### config.mk
export PLATFORM = ihp-sg13g2
export DESIGN_NAME = sign_mag_accum
export DESIGN_NICKNAME = d
export VERILOG_FILES = /design/src/rtl/sign_mag_pkg.sv /design/src/rtl/sign_mag_add_core.sv /design/src/rtl/sign_mag_accum.sv
export SDC_FILE = /design/constraint.sdc
export NUM_CORES = 1
export LEC_CHECK = 0
export ABC_AREA = 1
export BUFFER_PORTS_ARGS = -buffer_cell sg13g2_buf_2
export CAP_MARGIN = 15
export CORE_ASPECT_RATIO = 1.4
export CORE_MARGIN = 25
export CORE_UTILIZATION = 40
export DETAILED_ROUTE_END_ITERATION = 8
export HOLD_SLACK_MARGIN = 0.03
export SYNTH_ARGS = -nofsm -noshare
export SYNTH_HDL_FRONTEND = slang
export SYNTH_SLANG_ARGS = --single-unit
export TNS_END_PERCENT = 20
### constraint.sdc
create_clock -name clk -period 1.7 [get_ports clk]
set_input_delay 0.255 -clock clk [delete_from_list [all_inputs] [get_ports clk]]
set_output_delay 0.255 -clock clk [all_outputs]
set_load 0.02 [all_outputs]
### src/rtl/sign_mag_pkg.sv
// Shared types for the frame sign-magnitude accumulator: FSM state encoding
// and the count-width rule used to size the per-frame sample counter.
package sign_mag_pkg;

   typedef enum logic {
      ACCUM = 1'b0,
      DONE  = 1'b1
   } state_t;

   // Counter must be able to hold FRAME_LEN itself, not just FRAME_LEN-1.
   function automatic int cnt_width(input int frame_len);
      return $clog2(frame_len + 1);
   endfunction

   localparam int DEF_FRAME_LEN = 16;
   localparam int DEF_CNT_W     = cnt_width(DEF_FRAME_LEN);

endpackage

### src/rtl/sign_mag_add_core.sv
// Combinational sign-magnitude add: accumulator plus zero-extended sample,
// with carry out of the magnitude field and canonical +0 on zero results.
module sign_mag_add_core #(
   parameter int DATA_WIDTH = 8,
   parameter int ACC_WIDTH  = 12
) (
   input  logic [ACC_WIDTH-1:0]  acc_i,
   input  logic [DATA_WIDTH-1:0] smp_i,
   output logic [ACC_WIDTH-1:0]  sum_o,
   output logic                  carry_o
);

   localparam int MAG_W = ACC_WIDTH - 1;

   logic [MAG_W-1:0] a_mag;
   logic [MAG_W-1:0] b_mag;
   logic [MAG_W-1:0] r_mag;
   logic [MAG_W:0]   mag_sum;
   logic             a_sgn;
   logic             b_sgn;
   logic             r_sgn;

   always_comb begin
      a_mag = acc_i[MAG_W-1:0];
      b_mag = '0;
      b_mag[DATA_WIDTH-2:0] = smp_i[DATA_WIDTH-2:0];
      // A negative zero on either operand is treated as positive zero.
      a_sgn   = acc_i[ACC_WIDTH-1] && (a_mag != '0);
      b_sgn   = smp_i[DATA_WIDTH-1] && (b_mag != '0);
      mag_sum = {1'b0, a_mag} + {1'b0, b_mag};
      carry_o = 1'b0;
      if (a_sgn == b_sgn) begin
         r_mag   = mag_sum[MAG_W-1:0];
         r_sgn   = a_sgn;
         carry_o = mag_sum[MAG_W];
      end else if (a_mag >= b_mag) begin
         r_mag = a_mag - b_mag;
         r_sgn = a_sgn;
      end else begin
         r_mag = b_mag - a_mag;
         r_sgn = b_sgn;
      end
      if (r_mag == '0) begin
         r_sgn = 1'b0;
      end
      sum_o = {r_sgn, r_mag};
   end

endmodule

### src/rtl/sign_mag_accum.sv
// Frame accumulator: sums FRAME_LEN sign-magnitude samples, then offers the
// result on a valid/ready handshake. SIGN_MAG_ACC_SAT_EN selects saturation.
//
// state | meaning
// ACCUM | accepting samples, in_ready=1
// DONE  | frame result held, out_valid=1, waits for out_ready
module sign_mag_accum
   import sign_mag_pkg::*;
#(
   parameter int DATA_WIDTH = 8,
   parameter int ACC_WIDTH  = 12,
   parameter int FRAME_LEN  = 16
) (
   input  logic                           clk,
   input  logic                           rst,
   input  logic                           clr_in,
   input  logic                           in_valid,
   output logic                           in_ready,
   input  logic [DATA_WIDTH-1:0]          a_in,
   output logic                           out_valid,
   input  logic                           out_ready,
   output logic [ACC_WIDTH-1:0]           sum_out,
   output logic                           ovf_out,
   output logic [$clog2(FRAME_LEN+1)-1:0] cnt_out
);

   localparam int               CNT_W    = cnt_width(FRAME_LEN);
   localparam int               MAG_W    = ACC_WIDTH - 1;
   localparam logic [CNT_W-1:0] CNT_LAST = CNT_W'(FRAME_LEN - 1);

   state_t               state_q, state_d;
   logic [ACC_WIDTH-1:0] sum_q, sum_d;
   logic                 ovf_q, ovf_d;
   logic [CNT_W-1:0]     cnt_q, cnt_d;

   logic [ACC_WIDTH-1:0] add_sum;
   logic [ACC_WIDTH-1:0] add_res;
   logic                 add_carry;

   sign_mag_add_core #(
      .DATA_WIDTH (DATA_WIDTH),
      .ACC_WIDTH  (ACC_WIDTH)
   ) u_add (
      .acc_i   (sum_q),
      .smp_i   (a_in),
      .sum_o   (add_sum),
      .carry_o (add_carry)
   );

`ifdef SIGN_MAG_ACC_SAT_EN
   // Clamp keeps the sign; later opposite-sign samples subtract from full scale.
   assign add_res = add_carry ? {add_sum[ACC_WIDTH-1], {MAG_W{1'b1}}} : add_sum;
`else
   assign add_res = add_sum;
`endif

   always_comb begin
      state_d = state_q;
      sum_d   = sum_q;
      ovf_d   = ovf_q;
      cnt_d   = cnt_q;
      if (clr_in) begin
         state_d = ACCUM;
         sum_d   = '0;
         ovf_d   = 1'b0;
         cnt_d   = '0;
      end else begin
         case (state_q)
            ACCUM: begin
               if (in_valid) begin
                  sum_d = add_res;
                  ovf_d = ovf_q | add_carry;
                  cnt_d = cnt_q + CNT_W'(1);
                  if (cnt_q == CNT_LAST) begin
                     state_d = DONE;
                  end
               end
            end
            DONE: begin
               if (out_ready) begin
                  state_d = ACCUM;
                  sum_d   = '0;
                  ovf_d   = 1'b0;
                  cnt_d   = '0;
               end
            end
            default: state_d = ACCUM;
         endcase
      end
   end

   always_ff @(posedge clk or posedge rst) begin
      if (rst) begin
         state_q <= ACCUM;
         sum_q   <= '0;
         ovf_q   <= 1'b0;
         cnt_q   <= '0;
      end else begin
         state_q <= state_d;
         sum_q   <= sum_d;
         ovf_q   <= ovf_d;
         cnt_q   <= cnt_d;
      end
   end

   assign in_ready  = (state_q == ACCUM);
   assign out_valid = (state_q == DONE);
   assign sum_out   = sum_q;
   assign ovf_out   = ovf_q;
   assign cnt_out   = cnt_q;

endmodule

==> results of run 1 <==
-- cell type report --
type                       instances  area (µm²)
timing repair buffer             135        1110
sequential                        19         943
multi-input combinational        212        1970
fill                             427        2790
clock buffer                       7        87.1
clock inverter                     1        5.44
inverter                          40         223
-- cell families (layout without fill, tap and decap cells) --
group	count (synthesis)	count (layout)	share of synthesized area
AND/OR/NAND/NOR	167	167	0.451
AO/OA/AOI/OAI	37	37	0.117
buffers and inverters	42	183	0.0833
XOR/XNOR	8	8	0.0386
flip-flops	19	19	0.310
-- where the power goes --
group	internal (mW)	switching, mW
Combinational	0.538	0.665
Clock	0.123	0.109
Sequential	0.721	0.0515
-- state kept, by name, summed over array words and instances, names as in the netlist --
name and count:
ovf_out 1, out_valid 1, cnt_out 5, sum_out 12
-- synth_stat cells --
library cell | number | area share
nand3_1 | 30 | 0.091
and2_1 | 1 | 0.0030
nor4_1 | 2 | 0.0072
nand3b_1 | 1 | 0.0042
dfrbpq_1 | 19 | 0.31
a21o_1 | 4 | 0.017
nand2_1 | 78 | 0.19
nand2b_1 | 3 | 0.0091
xor2_1 | 2 | 0.0097
or2_1 | 1 | 0.0030
nand4_1 | 1 | 0.0036
nor2b_1 | 9 | 0.027
o21ai_1 | 20 | 0.060
inv_2 | 1 | 0.0024
nand2_2 | 4 | 0.014
inv_1 | 39 | 0.071
buf_1 | 1 | 0.0024
buf_8 | 1 | 0.0079
nand2b_2 | 1 | 0.0048
a22oi_1 | 1 | 0.0036
a21oi_1 | 12 | 0.036
xnor2_1 | 6 | 0.029
nor2_1 | 29 | 0.070
nor4_2 | 1 | 0.0072
nor3_1 | 6 | 0.018
-- metrics by stage --
| stage | instances | worst slack, ps | hold WS, ps |
|---|---|---|---|
| finish | 414 | -17.8 | 255 |
| global route | 414 | -148 | 264 |
| CTS | 406 | 0.848 | 249 |
| detailed placement | 394 | -215 | 281 |
| global placement | 394 | -213 | 274 |
| floorplan | 273 | 17.0 | 322 |
-- metal layers --
layer,GRT usage,wire length [µm]
Metal3,0.0752,2890
Metal2,0.152,4650
Metal5,0,0
Metal4,0,281
-- repair_timing --
| item | 4_1_cts | 5_1_grt |
|---|---|---|
| setup buffers | 5 | 8 |
| pin swaps | 2 | 8 |
| gates resized for setup | 12 | 38 |
| setup endpoints to repair | 3 | 7 |
-- worst max-delay path by stage --
stage | startpoint | slack (ps) | endpoint | depth (start not counted)
after floorplan | sum_out[3]$_DFFE_PP0P_ | 20 | sum_out[11]$_DFFE_PP0P_ | 19
after global placement | a_in[2] | -210 | sum_out[11]$_DFFE_PP0P_ | 22
after detailed placement | a_in[2] | -210 | sum_out[11]$_DFFE_PP0P_ | 22
after CTS | sum_out[2]$_DFFE_PP0P_ | 0.8 | sum_out[10]$_DFFE_PP0P_ | 22
after global routing | sum_out[1]$_DFFE_PP0P_ | -150 | sum_out[11]$_DFFE_PP0P_ | 21
final | sum_out[1]$_DFFE_PP0P_ | -20 | sum_out[10]$_DFFE_PP0P_ | 22
-- worst register-to-register path, delay by kind of cell (launching register included) --
| family | cells | stage delay, ps |
|---|---|---|
| AOI/OAI and AO/OA | 1 | 40 |
| xor gates and xnor gates | 1 | 140 |
| buffers and inverters | 3 | 260 |
| DFF | 1 | 200 |
| and+or+nand+nor | 17 | 930 |
==> metrics.cfg, run 1 <==
[pwr]
power.total_mw=2.21
powerDensity_nw_per_um2=510
peakVddDrop_mv=6.26
p_leak_nw=192

[sta]
finalHoldViolations=0
post-route-period-util=1.01
setup_slack_ps=-17.8
period_needed_ps=1720
finClkSkew_ps=3.78
worst_pin_slew_ps=256
fin_tns_setup_ps=-24.9
finalMaxSlewViolations=0
fmax_mhz=582
setup_viol_count_final=2
relSlewSlack=0.898
rsz0062_at_grt=true
drv_fanout=0

[clocking]
clk_pin_slew_ps=40
cts_max_level=2
clockBufferDepth=2
cts_tree=done
cts_hold_buf=0
insertion_delay_ps=190
cts.sinks=19
numCtsBuffers=5
cts_root_buffer=buf_4

[floorplan]
nWellTaps=0
die-area_um2=18800
start_util=0.422
ios=33
std_cell_rows=26
core_um2=7120
die_x_um=123
fp.dieH_um=153

[detailed_routing]
wl_per_cell_um=18.9
drtAntennaViolNets=0
vias=2170
vias_per_cell=5.24
drc=0
drtIter0Drc=158
first_pass_iters=4
drt-total-wl_um=7820

[worst_setup_path]
r2r-end=sum_out[10]$_DFFE_PP0P_
cp_common_cell=nand2_2
path_max_fanout=3
crit_family=simple AND/OR/NAND/NOR gates
worstPathCellList=xor2_1 > nand2_2 > nand2_2 > nand2_2 > nand2_2 > nand2_2 > nand2_2 > nand2_2 > nand2_2 > nand2_2 > nand2_2 > nand2_2 > nand2_2 > nand4_1 > buf_1 > buf_2 > nor2_2 > nor2b_2 > nor2_2 > buf_1 > nand2_1 > o21ai_1
timing.rr.start=sum_out[1]$_DFFE_PP0P_
cp-start-kind=flip-flop
cp.required_ps=1760
r2r_slack_ps=-20
critPathSlowestCell=dfrbpq_2
slowest_delay_ps=200
crit_buf_inv=3
critical_path_class=flip-flop to flip-flop
endpoint_kind=flip-flop
r2r_cells=22
arrival_ps=1770

[run]
maxCapViolCount=0

[logic_synthesis]
syn_nets=286
yosys_register_bits=19
netlist_instances=273
netlist_area_um2=3000
yosysSeqAreaShare=0.310
syn_area_per_cell_um2=11.0
ys_warn_count=1
synth.distinct_cells=25

[hold_path]
hp-class=input pin to flip-flop
min_to=out_valid$_DFF_PP0_
min_path_cells=3
min_from=in_valid

[final_layout]
postLayoutCoreUtil=0.608
final_nets=426
layout_common_cells=buf_1 (94), nand2_1 (57), buf_2 (39)
final_layout_size_suffix_gt1_frac=0.242
postLayoutCellArea_um2=4330
areaGrowthSynthToFinish_pct=44.2
antenna_cells=0
final_common_cell=buf_1

[run_status]
outcome=finished, violations left
violations=negative setup slack

[global_route]
grt_max_degree=9
grt_pass1_vias=2063
gr-usage-all-layers=0.0546
overflow=0
antenna_found_initial=0
grt_pass1_wl_um=12000

[place]
io_buffers=32
dpl_cell_area_um2=3970
gp_congestion=0.488
dp_hpwl_um=6220

Note: power is estimated with default switching activity, not from simulation.
==> run 2: changes to the inputs <==
clock period = 1.88 ns   (was 1.7 ns; I/O delays follow)
==> run 2 against run 1 <==
Effect of this change: the flow now finishes without violations; flip-flop and latch count unchanged; global-route usage decreased by 0.34 points; final cell count decreased by 13%; via count decreased by 11%; critical path depth decreased by 2; sequential share of layout area increased by 2.7 points; critical path type unchanged.
==> metrics.cfg, run 2 (synthesis gave the netlist of run 1 again) <==
[run_status]
outcome=finished, final reports clean  ; was finished, violations left

[clocking]
cts_root_buffer=buf_4  ; unchanged
clk_pin_slew_ps=40  ; about the same
numCtsBuffers=5  ; unchanged
cts_hold_buf=0  ; unchanged
cts_max_level=2  ; unchanged
cts_tree=done  ; unchanged
insertion_delay_ps=190  ; about the same
clockBufferDepth=2  ; unchanged
cts.sinks=19  ; unchanged

[sta]
fmax_mhz=570  ; was 582 MHz
setup_slack_ps=127  ; was -17.8 ps
drv_fanout=0  ; unchanged
setup_viol_count_final=0  ; was 2
period_needed_ps=1750  ; was 1720 ps
finalHoldViolations=0  ; unchanged
finClkSkew_ps=6.56  ; was 3.78 ps
relSlewSlack=0.902  ; was 0.898
post-route-period-util=0.933  ; was 1.01
worst_pin_slew_ps=247  ; was 256 ps
finalMaxSlewViolations=0  ; unchanged
fin_tns_setup_ps=0  ; was -24.9 ps

[worst_setup_path]
r2r_cells=20  ; was 22
arrival_ps=1820  ; was 1770 ps
endpoint=sum_out[11]$_DFFE_PP0P_  ; was sum_out[10]$_DFFE_PP0P_
endpoint_kind=flip-flop  ; unchanged
r2r-end=sum_out[11]$_DFFE_PP0P_  ; was sum_out[10]$_DFFE_PP0P_
crit_buf_inv=0  ; was 3
cp-start-kind=flip-flop  ; unchanged
cp.required_ps=1950  ; was 1760 ps
timing.rr.start=sum_out[3]$_DFFE_PP0P_  ; was sum_out[1]$_DFFE_PP0P_
crit_cells=20  ; was 22
slowest_delay_ps=220  ; was 200 ps
crit_family=simple AND/OR/NAND/NOR gates  ; unchanged
crit_path_start=sum_out[3]$_DFFE_PP0P_  ; was sum_out[1]$_DFFE_PP0P_
critPathSlowestCell=dfrbpq_2  ; unchanged
r2r_slack_ps=130  ; was -20 ps
critical_path_class=flip-flop to flip-flop  ; unchanged
cp_common_cell=nand2_1  ; was nand2_2
path_max_fanout=8  ; was 3
worstPathCellList=xor2_1 > nor2_2 > nand2_1 > nand2_2 > nand2_1 > nand3_1 > nand2_2 > nand2_2 > nand2_1 > nand3_1 > nand2_1 > nand2_1 > nand2_1 > nand2_1 > nor2_2 > nand3_1 > nor2b_1 > nand2_1 > nand2_1 > nand2_1  ; was xor2_1 > nand2_2 > nand2_2 > nand2_2 > nand2_2 > nand2_2 > nand2_2 > nand2_2 > nand2_2 > nand2_2 > nand2_2 > nand2_2 > nand2_2 > nand4_1 > buf_1 > buf_2 > nor2_2 > nor2b_2 > nor2_2 > buf_1 > nand2_1 > o21ai_1

[global_route]
grt_max_degree=9  ; unchanged
overflow=0  ; unchanged
grt_pass1_vias=1878  ; was 2063
grt_pass1_wl_um=11100  ; was 12000 µm
gr-usage-metal3=0.0727  ; was 0.0752
grt_use_metal2=0.140  ; was 0.152
grtUsagemetal4=0  ; unchanged
antenna_found_initial=0  ; unchanged
gr-usage-all-layers=0.0512  ; was 0.0546
grt_most_used_layer=Metal2  ; unchanged

[hold_path]
min_from=ovf_out$_DFFE_PP0P_  ; was in_valid
hp-class=flip-flop to flip-flop  ; was input pin to flip-flop

[final_layout]
areaGrowthSynthToFinish_pct=27.9  ; was 44.2%
layout.filler_cells=473  ; was 427
final_layout_size_suffix_gt1_frac=0.208  ; was 0.242
layout_common_cells=nand2_1 (68), buf_1 (46), inv_1 (39)  ; was buf_1 (94), nand2_1 (57), buf_2 (39)
largest_reg_flops=12  ; unchanged
instances_no_fill=361  ; was 414
postLayoutCellArea_um2=3840  ; was 4330 µm²
final_common_cell=nand2_1  ; was buf_1
antenna_cells=0  ; unchanged
final_nets=375  ; was 426

[detailed_routing]
wl_per_cell_um=20.1  ; was 18.9 µm
drt-total-wl_um=7250  ; was 7820 µm
vias=1935  ; was 2170
first_pass_iters=4  ; unchanged
drtIter0Drc=176  ; was 158
drc=0  ; unchanged
drtAntennaViolNets=0  ; unchanged
vias_per_cell=5.36  ; was 5.24

[place]
dp_cells=347  ; was 394
gp_congestion=0.484  ; was 0.488
place_ws_ps=-119  ; was -215 ps
io_buffers=32  ; unchanged
dp_hpwl_um=5950  ; was 6220 µm
dpl_cell_area_um2=3620  ; was 3970 µm²

[pwr]
peakVddDrop_mv=7.07  ; was 6.26 mV
powerDensity_nw_per_um2=490  ; was 510 nW/µm²
p_leak_nw=214  ; was 192 nW

[floorplan]
die-area_um2=18800  ; unchanged
std_cell_rows=26  ; unchanged
nWellTaps=0  ; unchanged
ios=33  ; unchanged
fp.dieH_um=153  ; unchanged
core_um2=7120  ; unchanged
start_util=0.422  ; unchanged
die_x_um=123  ; unchanged

[run]
maxCapViolCount=0  ; unchanged

-- run 2: cell count changes in the layout (fill, tap and decap cells not counted), sizes merged --
cell / change
buf: -53
-- run 2: cell type report --
class,count,area [µm²],area share
repair buffers,84,708,0.184
flip-flops and latches,19,940,0.245
clock inverters,1,5.44,0.00142
inverters,40,221,0.0576
clock buffers,5,72.6,0.0189
multi-input cells,212,1900,0.493
-- run 2: how the worst min path moves through the flow --
stage                                     end  slack, ps  cells after the start
final                     ovf_out$_DFFE_PP0P_        290                      2
after global routing      out_valid$_DFF_PP0_        290                      3
after CTS                 out_valid$_DFF_PP0_        280                      3
after detailed placement  ovf_out$_DFFE_PP0P_        280                      2
after global placement    ovf_out$_DFFE_PP0P_        270                      2
after floorplan           ovf_out$_DFFE_PP0P_        320                      2
-- run 2: through the flow --
| stage | hold slack, ps | power, mW | utilization |
|---|---|---|---|
| 3_3_place_gp | 272 | 1.62 | 0.508 |
| 4_1_cts | 281 | 1.82 | 0.519 |
| 2_1_floorplan | 322 | 1.28 | - |
| 3_5_place_dp | 276 | 1.62 | 0.508 |
| 5_1_grt | 287 | 2.02 | 0.539 |
| 6_report | 286 | 1.88 | 0.539 |
-- run 2: tightest hold or removal path: stages (launching register included) --
cell      delay (ps)
dfrbpq_1         180
a21oi_1           40
nor2_1            30
-- run 2: what timing repair did --
action	in CTS	in global routing
endpoints found under the setup margin	0	4
setup buffers	0	8
gates resized for setup	0	27
-- run 2: power by group --
| group | internal (mW) | switching (mW) |
|---|---|---|
| registers | 0.652 | 0.0518 |
| logic | 0.425 | 0.564 |
| clock network | 0.0993 | 0.0911 |
| total | 1.18 | 0.707 |
-- run 2: layer usage --
layer	routed length, µm	vias to the layer above
Metal1	-	1066
Metal2	4230	832
Metal3	2700	35
Metal4	273	2
Metal5	49	-
